===== src/rtl/mem_arb.sv =====
// mem_arb: shares one single-ported RAM between an instruction fetch port
// and a data load/store port.
// Each access is one IDLE cycle that latches the grant, followed by one or
// more ACC cycles that end when the RAM reports ram_rdy.
// The RAM-side strobes and the requester wait/load outputs are driven
// combinationally from the state and the live requester inputs. This lets a
// requester that drops its request abort the access in the same cycle.
// If an access sees no ram_rdy for TMO consecutive ACC cycles, the arbiter
// locks into ERR and raises tmo_err. Only reset leaves ERR.
// Optional feature: define MEM_ARB_RR_EN for round-robin arbitration between
// simultaneous requests. Without it, data requests always win.
module mem_arb #(
    parameter int DATA_W = 32,
    parameter int ADDR_W = 32,
    parameter int TMO    = 64
) (
    input  logic              CLK,
    input  logic              RST,
    input  logic              iREN,
    input  logic [ADDR_W-1:0] iaddr,
    output logic [DATA_W-1:0] iload,
    output logic              iwait,
    input  logic              dREN,
    input  logic              dWEN,
    input  logic [ADDR_W-1:0] daddr,
    input  logic [DATA_W-1:0] dstore,
    output logic [DATA_W-1:0] dload,
    output logic              dwait,
    output logic              ramREN,
    output logic              ramWEN,
    output logic [ADDR_W-1:0] ramaddr,
    output logic [DATA_W-1:0] ramstore,
    input  logic [DATA_W-1:0] ramload,
    input  logic              ram_rdy,
    output logic              tmo_err
);

    localparam int CNT_W = $clog2(TMO + 1);
    localparam logic [CNT_W-1:0] CNT_LAST = CNT_W'(TMO - 1);

    typedef enum logic [1:0] {
        IDLE = 2'd0,
        IACC = 2'd1,
        DACC = 2'd2,
        ERR  = 2'd3
    } state_t;

    state_t           state;
    logic [CNT_W-1:0] cnt;
    logic             tmo_flag;

    logic dreq;       // data side wants the RAM (read, write, or both = write)
    logic grant_d;    // arbitration result when leaving IDLE
    logic acc_live;   // granted requester still asserting its request
    logic i_done;     // fetch completes this cycle
    logic d_done;     // data access completes this cycle

`ifdef MEM_ARB_RR_EN
    logic last_i;     // 1 = the fetch side was the last one served

    // On a conflict, the side that was not served last wins
    always_comb begin
        grant_d = dreq & (~iREN | last_i);
    end
`else
    // Fixed priority: any data request beats a simultaneous fetch
    always_comb begin
        grant_d = dreq;
    end
`endif

    // Decode request liveness and completion strobes
    always_comb begin
        dreq     = dREN | dWEN;
        acc_live = 1'b0;
        if (state == IACC) begin
            acc_live = iREN;
        end else if (state == DACC) begin
            acc_live = dreq;
        end
        i_done = (state == IACC) & iREN & ram_rdy;
        d_done = (state == DACC) & dreq & ram_rdy;
    end

    // Arbitration FSM with timeout counter and sticky error flag
    always_ff @(posedge CLK or posedge RST) begin
        if (RST) begin
            state    <= IDLE;
            cnt      <= '0;
            tmo_flag <= 1'b0;
`ifdef MEM_ARB_RR_EN
            last_i   <= 1'b1;
`endif
        end else begin
            case (state)
                IDLE: begin
                    cnt <= '0;
                    if (grant_d) begin
                        state <= DACC;
                    end else if (iREN) begin
                        state <= IACC;
                    end
                end
                IACC, DACC: begin
                    if (!acc_live) begin
                        // Requester withdrew: abandon the access without completing it
                        state <= IDLE;
                    end else if (ram_rdy) begin
                        state <= IDLE;
`ifdef MEM_ARB_RR_EN
                        last_i <= (state == IACC);
`endif
                    end else begin
                        cnt <= cnt + CNT_W'(1);
                        if (cnt == CNT_LAST) begin
                            state    <= ERR;
                            tmo_flag <= 1'b1;
                        end
                    end
                end
                ERR: begin
                    state <= ERR;
                end
                default: begin
                    state <= IDLE;
                end
            endcase
        end
    end

    // RAM strobes and requester handshakes, driven from state and live inputs
    always_comb begin
        ramREN   = 1'b0;
        ramWEN   = 1'b0;
        ramaddr  = '0;
        ramstore = '0;
        case (state)
            IACC: begin
                ramREN  = iREN;
                ramaddr = iaddr;
            end
            DACC: begin
                ramREN   = dREN & ~dWEN;
                ramWEN   = dWEN;
                ramaddr  = daddr;
                ramstore = dstore;
            end
            default: begin
                ramREN = 1'b0;
            end
        endcase
        iwait   = iREN & ~i_done;
        dwait   = dreq & ~d_done;
        iload   = i_done ? ramload : '0;
        dload   = d_done ? ramload : '0;
        tmo_err = tmo_flag;
    end

endmodule


===== config.mk =====
export PLATFORM = ihp-sg13g2
export DESIGN_NAME = mem_arb
export DESIGN_NICKNAME = d
export VERILOG_FILES = /design/src/rtl/mem_arb.sv
export SDC_FILE = /design/constraint.sdc
export NUM_CORES = 1
export LEC_CHECK = 0
export ABC_AREA = 1
export BUFFER_PORTS_ARGS = -buffer_cell sg13g2_buf_2
export CAP_MARGIN = 20
export CORE_ASPECT_RATIO = 0.7
export CORE_MARGIN = 20
export CORE_UTILIZATION = 35
export DETAILED_ROUTE_END_ITERATION = 6
export HOLD_SLACK_MARGIN = 0.1
export PLACE_DENSITY = 0.92
export SYNTH_ARGS = -nofsm -noshare
export SYNTH_HDL_FRONTEND = slang
export SYNTH_SLANG_ARGS = --single-unit

===== constraint.sdc =====
create_clock -name CLK -period 1.6 [get_ports CLK]
set_input_delay 0.16 -clock CLK [delete_from_list [all_inputs] [get_ports CLK]]
set_output_delay 0.16 -clock CLK [all_outputs]
set_load 0.01 [all_outputs]

# After elaboration in Yosys (flattened, before gate mapping)
# Cells that the tools add are included.
# totals
romBits,0
latch_bits,0
ramBits,0
output_inout_bits,133
input_bits,134
n_memories,0
regBits,10
# classes
n_mux,17
n_bitwise,12
reduce_logical,6
n_addsub,1
n_mul,0
div_mod_pow,0
n_lt_le_gt_ge,0
n_shift,0
n_eq_ne,8
# ops
cell,count
32-bit 2-to-1 mux,3
32-bit case mux with 2 select lines,1
7-bit 2-to-1 mux,2
7-bit case mux with 2 select lines,1
2-bit 2-to-1 mux,5
"7-bit by 1-bit adder with 7-bit output, second input constant",1
1-bit AND,7
"7-bit by 6-bit == test with 1-bit output, second input constant",1
2-bit case mux with 3 select lines,1
"2-bit == test, second input constant",2
"2-bit inequality test, second input constant",2
"4-bit inequality test, second input constant",1
1-bit NOT,4
4-bit AND reduction,1
1-bit 2-to-1 mux,3
"3-bit inequality test, second input constant",1
3-bit AND reduction,1
"2-bit by 1-bit == test with 1-bit output, second input constant",1
2-bit logical NOT,1
1-bit case mux with 2 select lines,1
2-bit AND reduction,1
2-bit nonzero test,1
2-bit OR reduction,1
1-bit bitwise OR,1

# Logic depth before layout (Yosys ltp)
# Gate-level depths: netlist of the first run.
# depth
ltp_word,5
mapped_depth,8

# Least setup slack after synthesis of the first run
# Ideal clock, no wire load.
# synth_timing
kind,reg2out
start,register state[1]
end,output dload[10]
arrival_ps,825
slack_ps,615
path_stages_with_launch,8
path_buffers,1
cell_sequence,dfrbpq_1 > inv_2 > nor2_2 > nand2_1 > nor2_1 > inv_1 > buf_2 > nor2_1
# synth_via
elab_chain_len,4
# synth_lines
item,line,rtl
from (decl),48,state_t state;
from (signal assigned),88,state <= IDLE;
from (signal assigned),99,state <= DACC;
from (signal assigned),101,state <= IACC;
2-bit == test,82,d_done = (state == DACC) & dreq & ram_rdy;
1-bit AND (2 in a row),82,
32-bit 2-to-1 mux,155,dload = d_done ? ramload : '0;
to (decl),27,"output logic [DATA_W-1:0] dload,"
# No other way between the ends.

# Final worst setup path of the first run
# layout_timing
start,register state[1]
end,output dload[23]
# Same word-level chain as after synthesis.

==> results_dict.tcl, run 1 <==
set metrics [dict create \
    viasPerCell 4.73 \
    dieArea_sq_mm 0.0172 \
    r2r-end "cnt[2]$_DFFE_PP0P_" \
    syn_inst 329 \
    fin_nets 747 \
    core_sq_mm 0.00776 \
    hold-path-cell-count 4 \
    drv_fanout 0 \
    yosysUniqueCellTypes 19 \
    period_minus_slack_ns 1.42 \
    clkSinkCount 10 \
    critical_path_arrival_ns 1.26 \
    drive_above_1_share_pct 45.3 \
    cp.required_ns 1.44 \
    syn_nets 463 \
    cts-root-buf "buf_4" \
    grt_pass1_wl_um 21400 \
    finalHoldViolCount 0 \
    n_antenna_cell 0 \
    ios 267 \
    grt_antenna_before_repair 0 \
    tap_cells 0 \
    vias 2890 \
    reg2regPathDepth 8 \
    irDropWorstVdd_uv 9050 \
    drv_cap 0 \
    rows 19 \
    max_freq_ghz 0.702 \
    place.gp.congestion 0.674 \
    drt-total-wl_um 15500 \
    ys_ff_latch 10 \
    leakagePower_nw 182 \
    ant_nets 0 \
    drc 0 \
    r2r-start "state[0]$_DFFE_PP0P_" \
    cp-start-kind "flop" \
    ys_seq_area_share_pct 17.0 \
    groute.usage.overall_pct 11.4 \
    cts_max_path_buffers 2 \
    final-setup-viol-count 0 \
    cts_tree "built" \
    drt_iter0_markers 152 \
    hold_start "ram_rdy" \
    worstSetupPathType "flop to output port" \
    whs_endpoint "cnt[0]$_DFFE_PP0P_" \
    dp_cells 608 \
    hold_ws_ns 0.266 \
    syn_area_sq_mm 0.00288 \
    die_w_um 148 \
    drt_first_pass_iters 4 \
    nFillCells 453 \
    final.setup_skew_ns 0.00356 \
    grt_max_degree 9 \
    final_cells 611 \
    yosys_warnings 1 \
    utilization_pct 70.1 \
    hold_buffers 0 \
    power_density_mw_per_mm2 424 \
    htreeDepth 1 \
    end_kind "output port" \
    finalMaxSlewViolations 0 \
    port-buffer-count 266 \
    grt_pass1_vias 2705 \
    worst_pin_slew_ns 0.182 \
    clk_latency_ns 0.16 \
    rsz0062_at_grt "false" \
    hold_class "primary input to flop" \
    r2r_slack_ns 0.45 \
    syn_avg_cell_area_sq_um 8.75 \
    min_period_over_period_pct 89.0 \
    final.setup.tns_ns 0 \
    dp_hpwl_um 14300 \
    die_h_um 116 \
    grt_overflow_total 0 \
    area_delta_synth_final_pct 88.8 \
    worstPathMaxFanout 8 \
    slew_headroom_pct 92.8 \
    cts_buffers 3 \
    start_util_pct 37.1 \
    wl_per_cell_um 25.4 \
    clkTransAtPathRegs_ns 0.04 \
    status "completed" \
]
-- per-stage QoR --
| step | instance area [sq um] | total power, W | setup slack (ns) |
|---|---|---|---|
| floorplan | 2880 | 0.00128 | 0.615 |
| global placement | 5390 | 0.00211 | 0.340 |
| detailed placement | 5390 | 0.00217 | 0.266 |
| CTS | 5430 | 0.00230 | 0.144 |
| global route | 5430 | 0.00247 | 0.0431 |
| finish | 5430 | 0.00230 | 0.175 |
-- layout by cell type, fill, tap and decap left out --
master      n
buf_4       4
xor2_1      2
nand2b_1    1
nand4_1     1
nand2_2     2
nand2_1    51
buf_2     268
inv_2       1
nand3_1     9
nor2_2      1
a21oi_2     1
nor2_1     72
a21oi_1     6
o21ai_1    36
inv_1      81
nor3_1      1
buf_1      25
dfrbpq_1   10
nor2b_1    37
xnor2_1     2
-- critical path, cell delays in order, from the launching register on --
cell      delay [ns]
dfrbpq_1        0.22
inv_2           0.05
nor2_2          0.06
nand2_1         0.10
nor2_1          0.10
inv_1           0.09
buf_1           0.14
buf_2           0.15
nor2_1          0.08
buf_2           0.11
-- kinds of logic after synthesis --
group	Yosys count	share of synthesized area, %
and+or+nand+nor	175	47.7
buffers and inverters	97	19.5
AOI/OAI and AO/OA	43	13.7
DFF	10	17.0
xor gates and xnor gates	4	2.02
-- synth_stat cells --
| master | count | area share [%] |
|---|---|---|
| a21oi_1 | 6 | 1.9 |
| a21oi_2 | 1 | 0.50 |
| buf_1 | 12 | 3.0 |
| buf_2 | 3 | 0.95 |
| dfrbpq_1 | 10 | 17 |
| inv_1 | 81 | 15 |
| inv_2 | 1 | 0.25 |
| nand2_1 | 51 | 13 |
| nand2_2 | 2 | 0.76 |
| nand2b_1 | 1 | 0.32 |
| nand3_1 | 9 | 2.8 |
| nand4_1 | 1 | 0.38 |
| nor2_1 | 72 | 18 |
| nor2_2 | 1 | 0.38 |
| nor2b_1 | 37 | 12 |
| nor3_1 | 1 | 0.32 |
| o21ai_1 | 36 | 11 |
| xnor2_1 | 2 | 1.0 |
| xor2_1 | 2 | 1.0 |
-- area by class of cell --
class,instances,area [sq um],area share [%]
Timing Repair Buffer,294,2630,48.3
Sequential cell,10,490,9.02
Inverter,82,448,8.25
Multi-Input combinational cell,222,1830,33.6
Clock buffer,3,43.5,0.801
-- state kept, by name, indices dropped and copies added, names as in the netlist --
| signal | cells |
|---|---|
| cnt | 7 |
| tmo_err | 1 |
| state | 2 |
-- metal layers --
| layer | share of wire [%] | vias to the layer above | global-route usage [%] | wire, um |
|---|---|---|---|---|
| Metal1 | - | 1525 | - | - |
| Metal4 | 2.3 | 0 | 0 | 350 |
| Metal3 | 48 | 72 | 19.0 | 7440 |
| Metal2 | 50 | 1293 | 27.4 | 7700 |
| Metal5 | 0 | - | 0 | 0 |
-- worst max-delay path by stage --
| stage | slack (ns) | startpoint | to | cells past startpoint |
|---|---|---|---|---|
| 2_1_floorplan | 0.62 | state[1]$_DFFE_PP0P_ | dload[10] | 7 |
| 3_3_place_gp | 0.34 | dREN | dload[24] | 10 |
| 3_5_place_dp | 0.27 | dREN | dload[23] | 10 |
| 4_1_cts | 0.14 | state[1]$_DFFE_PP0P_ | dload[23] | 9 |
| 5_1_grt | 0.04 | state[1]$_DFFE_PP0P_ | dload[23] | 9 |
| 6_report | 0.18 | state[1]$_DFFE_PP0P_ | dload[23] | 9 |
-- power by group --
| group | total, W | switching (W) | internal (W) |
|---|---|---|---|
| clock | 0.000120 | 0.0000509 | 0.0000687 |
| sequential | 0.000458 | 0.0000420 | 0.000416 |
| combinational | 0.00173 | 0.00101 | 0.000717 |
-- what timing repair did --
item | CTS | global route
resized for setup | 0 | 1
setup buffers | 0 | 0
setup endpoints to repair | 0 | 1
Note: power is estimated with default switching activity, not from simulation.
==> run 2, diff against run 1 <==
--- a/config.mk
+++ b/config.mk
@@ -6,6 +6,7 @@
 export NUM_CORES = 1
 export LEC_CHECK = 0
 export ABC_AREA = 1
+export ABC_CLOCK_PERIOD_IN_PS = 1600
 export BUFFER_PORTS_ARGS = -buffer_cell sg13g2_buf_2
 export CAP_MARGIN = 20
 export CORE_ASPECT_RATIO = 0.7
@@ -14,6 +15,7 @@
 export DETAILED_ROUTE_END_ITERATION = 6
 export HOLD_SLACK_MARGIN = 0.1
 export PLACE_DENSITY = 0.92
+export RECOVER_POWER = 100
 export SYNTH_ARGS = -nofsm -noshare
 export SYNTH_HDL_FRONTEND = slang
 export SYNTH_SLANG_ARGS = --single-unit
==> results_dict.tcl, run 2 (synthesis gave the netlist of run 1 again) <==
set metrics [dict create \
    status "completed" \
    place_ws_ns 0.266 \
    cts_setup_buffers 0 \
    r2r-start "state[1]$_DFFE_PP0P_" \
    multi_input_area_sq_mm 0.00181 \
    hold_start "tmo_err$_DFFE_PP0P_" \
    ctsResizeCount 0 \
    core_sq_mm 0.00776 \
    grt_pass1_vias 2705 \
    cts_max_path_buffers 2 \
    irDropWorstVdd_uv 10300 \
    pwr-share-clk_pct 5.6 \
    final_common_cell "buf_1" \
    final.setup.worst_slack_ns 0.143 \
    period_minus_slack_ns 1.46 \
    max_freq_ghz 0.686 \
    cp.required_ns 1.44 \
    nFillCells 544 \
    final.setup.tns_ns 0 \
    hold_class "flop to flop" \
    slew_headroom_pct 91.7 \
    min_period_over_period_pct 91.1 \
    n_antenna_cell 0 \
    ant_nets 0 \
    rsz0062_at_grt "false" \
    clkSinkCount 10 \
    start_util_pct 37.1 \
    clkTransAtPathRegs_ns 0.04 \
    internal-power_w 0.00106 \
    critical_path_arrival_ns 1.30 \
    power_density_mw_per_mm2 413 \
    worstPathMaxFanout 8 \
    finalHoldViolCount 0 \
    die_h_um 116 \
    finalMaxSlewViolations 0 \
    tap_cells 0 \
    htreeDepth 1 \
    die_w_um 148 \
    grt_antenna_before_repair 0 \
    top_register "cnt" \
    power_w 0.00214 \
    drive_above_1_share_pct 23.6 \
    port-buffer-count 266 \
    drv_cap 0 \
    grt_max_degree 9 \
    place.gp.congestion 0.674 \
    final-setup-viol-count 0 \
    clk_latency_ns 0.17 \
    cts_tree "built" \
    grt_overflow_total 0 \
    leakagePower_nw 174 \
    vias 2894 \
    dieArea_sq_mm 0.0172 \
    dp_hpwl_um 14300 \
    drt_first_pass_iters 4 \
    largest_register_ffs 7 \
    groute.usage.overall_pct 11.4 \
    switchingPower_w 0.00108 \
    wl_per_cell_um 25.2 \
    hold_buffers 0 \
    final.setup_skew_ns 0.00441 \
    layout_common_cells "154 x buf_1, 139 x buf_2, 82 x inv_1" \
    drc 0 \
    grt_pass1_wl_um 21400 \
    cts_buffers 3 \
    viasPerCell 4.74 \
    drv_fanout 0 \
    cts-root-buf "buf_4" \
    ios 267 \
    rows 19 \
    pwr-share-seq_pct 21.4 \
    worst_pin_slew_ns 0.209 \
    p_sw_share_pct 50.6 \
    cp-start-kind "flop" \
    drt_iter0_markers 130 \
    seqCellArea_sq_um 490 \
    worstSetupPathType "flop to output port" \
    end_kind "output port" \
    fin_nets 747 \
    area_delta_synth_final_pct 80.2 \
    startpoint "state[1]$_DFFE_PP0P_" \
    combinationalPowerShare_pct 73.0 \
    drt-total-wl_um 15400 \
]
## run 2: cell types whose count changed in the layout (fill, tap and decap cells not counted)
cell / delta
a21oi_1: +1
a21oi_2: -1
buf_1: +129
buf_2: -129
inv_1: +1
inv_2: -1
nand2_1: +2
nand2_2: -2
## run 2: worst max-delay path: stages, from the launching register on
cell      delay, ns
dfrbpq_1       0.21
inv_1          0.07
nor2_2         0.07
buf_1          0.13
buf_1          0.17
buf_1          0.20
nand2_1        0.11
o21ai_1        0.06
buf_1          0.12
## run 2: power by group through the flow
stage	Clock [W]	Combinational, W	Sequential, W
after floorplan	0	0.000830	0.000453
after global placement	0	0.00166	0.000457
after detailed placement	0	0.00171	0.000464
after CTS	0.000122	0.00172	0.000458
after global routing	0.000130	0.00173	0.000460
final	0.000120	0.00156	0.000457
## run 2: metrics by stage
stage | hold slack (ns) | cells | cell area (sq um) | utilization, %
floorplan | 0.266 | 329 | 2880 | -
global placement | 0.279 | 608 | 5390 | 69.5
detailed placement | 0.276 | 608 | 5390 | 69.5
CTS | 0.257 | 611 | 5430 | 70.0
global route | 0.303 | 611 | 5190 | 66.9
finish | 0.290 | 611 | 5190 | 66.9
## run 2: worst paths after layout
check | endpoint | slack, ns | cells after the start
min | tmo_err$_DFFE_PP0P_ | 0.29 | 1
min in group asynchronous | cnt[5]$_DFFE_PP0P_ | 0.32 | 2
min reg2reg | tmo_err$_DFFE_PP0P_ | 0.29 | 1
max in group asynchronous | cnt[1]$_DFFE_PP0P_ | 1.05 | 3
max | ramaddr[9] | 0.14 | 8
max reg2reg | cnt[2]$_DFFE_PP0P_ | 0.40 | 9
## run 2: per-layer routing
layer   GRT usage, %  wire length [um]
Metal2          27.4              7680
Metal3          19.0              7440
Metal5             0                 0
Metal4             0               261
## run 2: area by class of cell
class                   instances  area share, %
flip-flops and latches         10           9.45
inverters                      82           8.61
repair buffers                294           46.2
multi-input cells             222           35.0
clock buffers                   3          0.840
==> run 3, diff against run 2 <==
--- a/config.mk
+++ b/config.mk
@@ -5,16 +5,15 @@
 export SDC_FILE = /design/constraint.sdc
 export NUM_CORES = 1
 export LEC_CHECK = 0
-export ABC_AREA = 1
+export ABC_AREA = 0
 export ABC_CLOCK_PERIOD_IN_PS = 1600
 export BUFFER_PORTS_ARGS = -buffer_cell sg13g2_buf_2
 export CAP_MARGIN = 20
 export CORE_ASPECT_RATIO = 0.7
-export CORE_MARGIN = 20
 export CORE_UTILIZATION = 35
 export DETAILED_ROUTE_END_ITERATION = 6
 export HOLD_SLACK_MARGIN = 0.1
-export PLACE_DENSITY = 0.92
+export PLACE_DENSITY = 0.95
 export RECOVER_POWER = 100
 export SYNTH_ARGS = -nofsm -noshare
 export SYNTH_HDL_FRONTEND = slang
==> results_dict.tcl, run 3 <==
set metrics [dict create \
    synth_xor_xnor_area_share_pct 0 \
    power_density_mw_per_mm2 386 \
    cts_setup_buffers 0 \
    final-setup-viol-count 0 \
    synth_top_area_share_pct 33.0 \
    cp.required_ns 1.44 \
    cp_slowest_cell "dfrbpq_1" \
    ys.flop_type "dfrbpq_1" \
    leakagePower_nw 153 \
    seqCellArea_sq_um 490 \
    finalMaxSlewViolations 0 \
    switchingPower_w 0.000873 \
    yosysUniqueCellTypes 26 \
    worstPathMaxFanout 8 \
    wl_metal2_um 7490 \
    syn_nets 388 \
    ys_ff_latch 10 \
    synth_most_common_cell "and2_1" \
    worstSetupPathType "flop to output port" \
    wl_per_cell_um 29.5 \
    fin_nets 668 \
    clk_latency_ns 0.17 \
    end_kind "output port" \
    drt_first_pass_iters 4 \
    drt_iter0_markers 133 \
    syn_avg_cell_area_sq_um 10.5 \
    syn_inst 254 \
    internal-power_w 0.00104 \
    synthMuxAreaShare_pct 1.36 \
    critical_path_arrival_ns 1.35 \
    grt_overflow_total 0 \
    port-buffer-count 266 \
    min_period_over_period_pct 94.4 \
    layout_common_cells "154 x buf_1, 141 x buf_2, 97 x and2_1" \
    drv_fanout 0 \
    cp-start-kind "flop" \
    drive_above_1_share_pct 27.6 \
    tap_cells 0 \
    cts_max_path_buffers 2 \
    yosys_warnings 1 \
    ctsResizeCount 0 \
    synth-compound-area-share_pct 19.0 \
    synth_comb_area_leader "simple AND/OR/NAND/NOR gates" \
    slew_headroom_pct 88.1 \
    cts_tree "built" \
    n_antenna_cell 0 \
    multi_input_area_sq_mm 0.00180 \
    period_minus_slack_ns 1.51 \
    pwr-share-clk_pct 6.1 \
    clkTransAtPathRegs_ns 0.03 \
    syn_area_sq_mm 0.00267 \
    ys_top_cells_by_area "and2_1 33%, dfrbpq_1 18%, a22oi_1 14%, inv_1 7.5%, buf_1 4.3%" \
    viasPerCell 5.29 \
    vias 2814 \
    synthTopCellsByCount "97 x and2_1, 37 x inv_1, 34 x a22oi_1" \
    irDropWorstVdd_uv 4810 \
    die_w_um 139 \
    path_cells "inv_1 -> nor2_2 -> buf_1 -> buf_1 -> buf_2 -> a22oi_1 -> inv_1 -> buf_1" \
    critPathMaxStageDelay_ns 0.27 \
    final_common_cell "buf_1" \
    drc 0 \
    cts_buffers 3 \
    final.setup_skew_ns 0.00254 \
    max_freq_ghz 0.662 \
    hold_buffers 0 \
    synth_simple_gate_area_share_pct 47.5 \
    dieArea_sq_mm 0.0151 \
    hold_class "primary input to asynchronous set/reset pin" \
    finalHoldViolCount 0 \
    wl_metal4_um 474 \
    grt_pass1_vias 2651 \
    top_register "cnt" \
    start_util_pct 37.9 \
    largest_register_ffs 7 \
    cp_common_cell "buf_1" \
    drv_cap 0 \
    ios 267 \
    p_sw_share_pct 45.7 \
    grt_pass1_wl_um 21800 \
    synth.largest_area_cell "and2_1" \
    groute.usage.overall_pct 13.2 \
    grt_max_degree 9 \
    htreeDepth 1 \
    core_sq_mm 0.00705 \
    worst_pin_slew_ns 0.297 \
    dp_hpwl_um 14400 \
    combinationalPowerShare_pct 72.3 \
    drt-total-wl_um 15700 \
    die_h_um 108 \
    grt_antenna_before_repair 0 \
    final.setup.tns_ns 0 \
    nFillCells 453 \
    pwr-share-seq_pct 21.6 \
    power_w 0.00191 \
    wl_metal3_um 7700 \
    area_delta_synth_final_pct 85.6 \
    cts-root-buf "buf_4" \
    place.gp.congestion 0.699 \
    ant_nets 0 \
    clkSinkCount 10 \
    rows 18 \
    hold_ws_ns 0.253 \
    status "completed" \
    rsz0062_at_grt "false" \
    ys_seq_area_share_pct 18.4 \
]
-- run 3: changes by cell type in the layout (fill, tap and decap cells not counted), sizes merged, moves of 33 or more --
| cell | previous run | this run |
|---|---|---|
| a22oi | 0 | 34 |
| nand2 | 53 | 5 |
| and2 | 0 | 97 |
| nor2b | 37 | 4 |
| inv | 82 | 37 |
| nor2 | 73 | 9 |
-- run 3: cell families (layout without fill, tap and decap cells) --
logic type | count (synthesis) | after routing
simple gates | 136 | 136
buf+inv | 58 | 336
compound gates | 48 | 48
flops | 10 | 10
mux | 2 | 2
-- run 3: final timing paths --
path / from / end / slack (ns) / cells after the start
setup / recovery: state[0]$_DFFE_PP0P_ / ramaddr[1] / 0.09 / 8
hold / removal: RST / cnt[3]$_DFFE_PP0P_ / 0.25 / 2
setup reg to reg: state[1]$_DFFE_PP0P_ / cnt[6]$_DFFE_PP0P_ / 0.37 / 5
hold reg to reg: tmo_err$_DFFE_PP0P_ / tmo_err$_DFFE_PP0P_ / 0.31 / 1
max in group asynchronous: RST / cnt[1]$_DFFE_PP0P_ / 1.08 / 3
min in group CLK: iREN / state[0]$_DFFE_PP0P_ / 0.27 / 3
-- run 3: critical path, delay by kind of cell (launching register included) --
| kind | cells | cell delay, ns |
|---|---|---|
| DFF | 1 | 0.27 |
| AOI/OAI and AO/OA | 1 | 0.08 |
| buffers and inverters | 6 | 0.73 |
| and+or+nand+nor | 1 | 0.11 |
-- run 3: power by group through the flow --
stage                     Sequential (W)  Clock, W  Combinational (W)
after CTS                       0.000412  0.000120            0.00148
after detailed placement        0.000416         0            0.00148
after floorplan                 0.000401         0           0.000739
after global routing            0.000417  0.000130            0.00149
final                           0.000413  0.000117            0.00138
after global placement          0.000413         0            0.00144
-- run 3: cell type report --
class | instances | share of cell area [%]
Sequential cell | 10 | 9.88
Clock buffer | 3 | 0.878
Inverter | 37 | 4.06
Multi-Input combinational cell | 186 | 36.3
Timing Repair Buffer | 296 | 48.8
-- run 3: per-stage QoR --
step | worst slack [ns] | util (%) | std cells | area [sq um]
2_1_floorplan | 0.543 | - | 254 | 2670
3_3_place_gp | 0.368 | 73.0 | 529 | 5150
3_5_place_dp | 0.278 | 73.0 | 529 | 5150
5_1_grt | 0.000706 | 70.3 | 532 | 4960
4_1_cts | 0.0891 | 73.6 | 532 | 5190
6_report | 0.0890 | 70.3 | 532 | 4960
-- run 3: routing by layer --
metal	vias up	part of all wire [%]	global-route usage [%]
Metal5	-	0.070	0
Metal4	4	3.0	0
Metal3	98	49	22.9
Metal2	1330	48	30.5
Metal1	1382	-	-
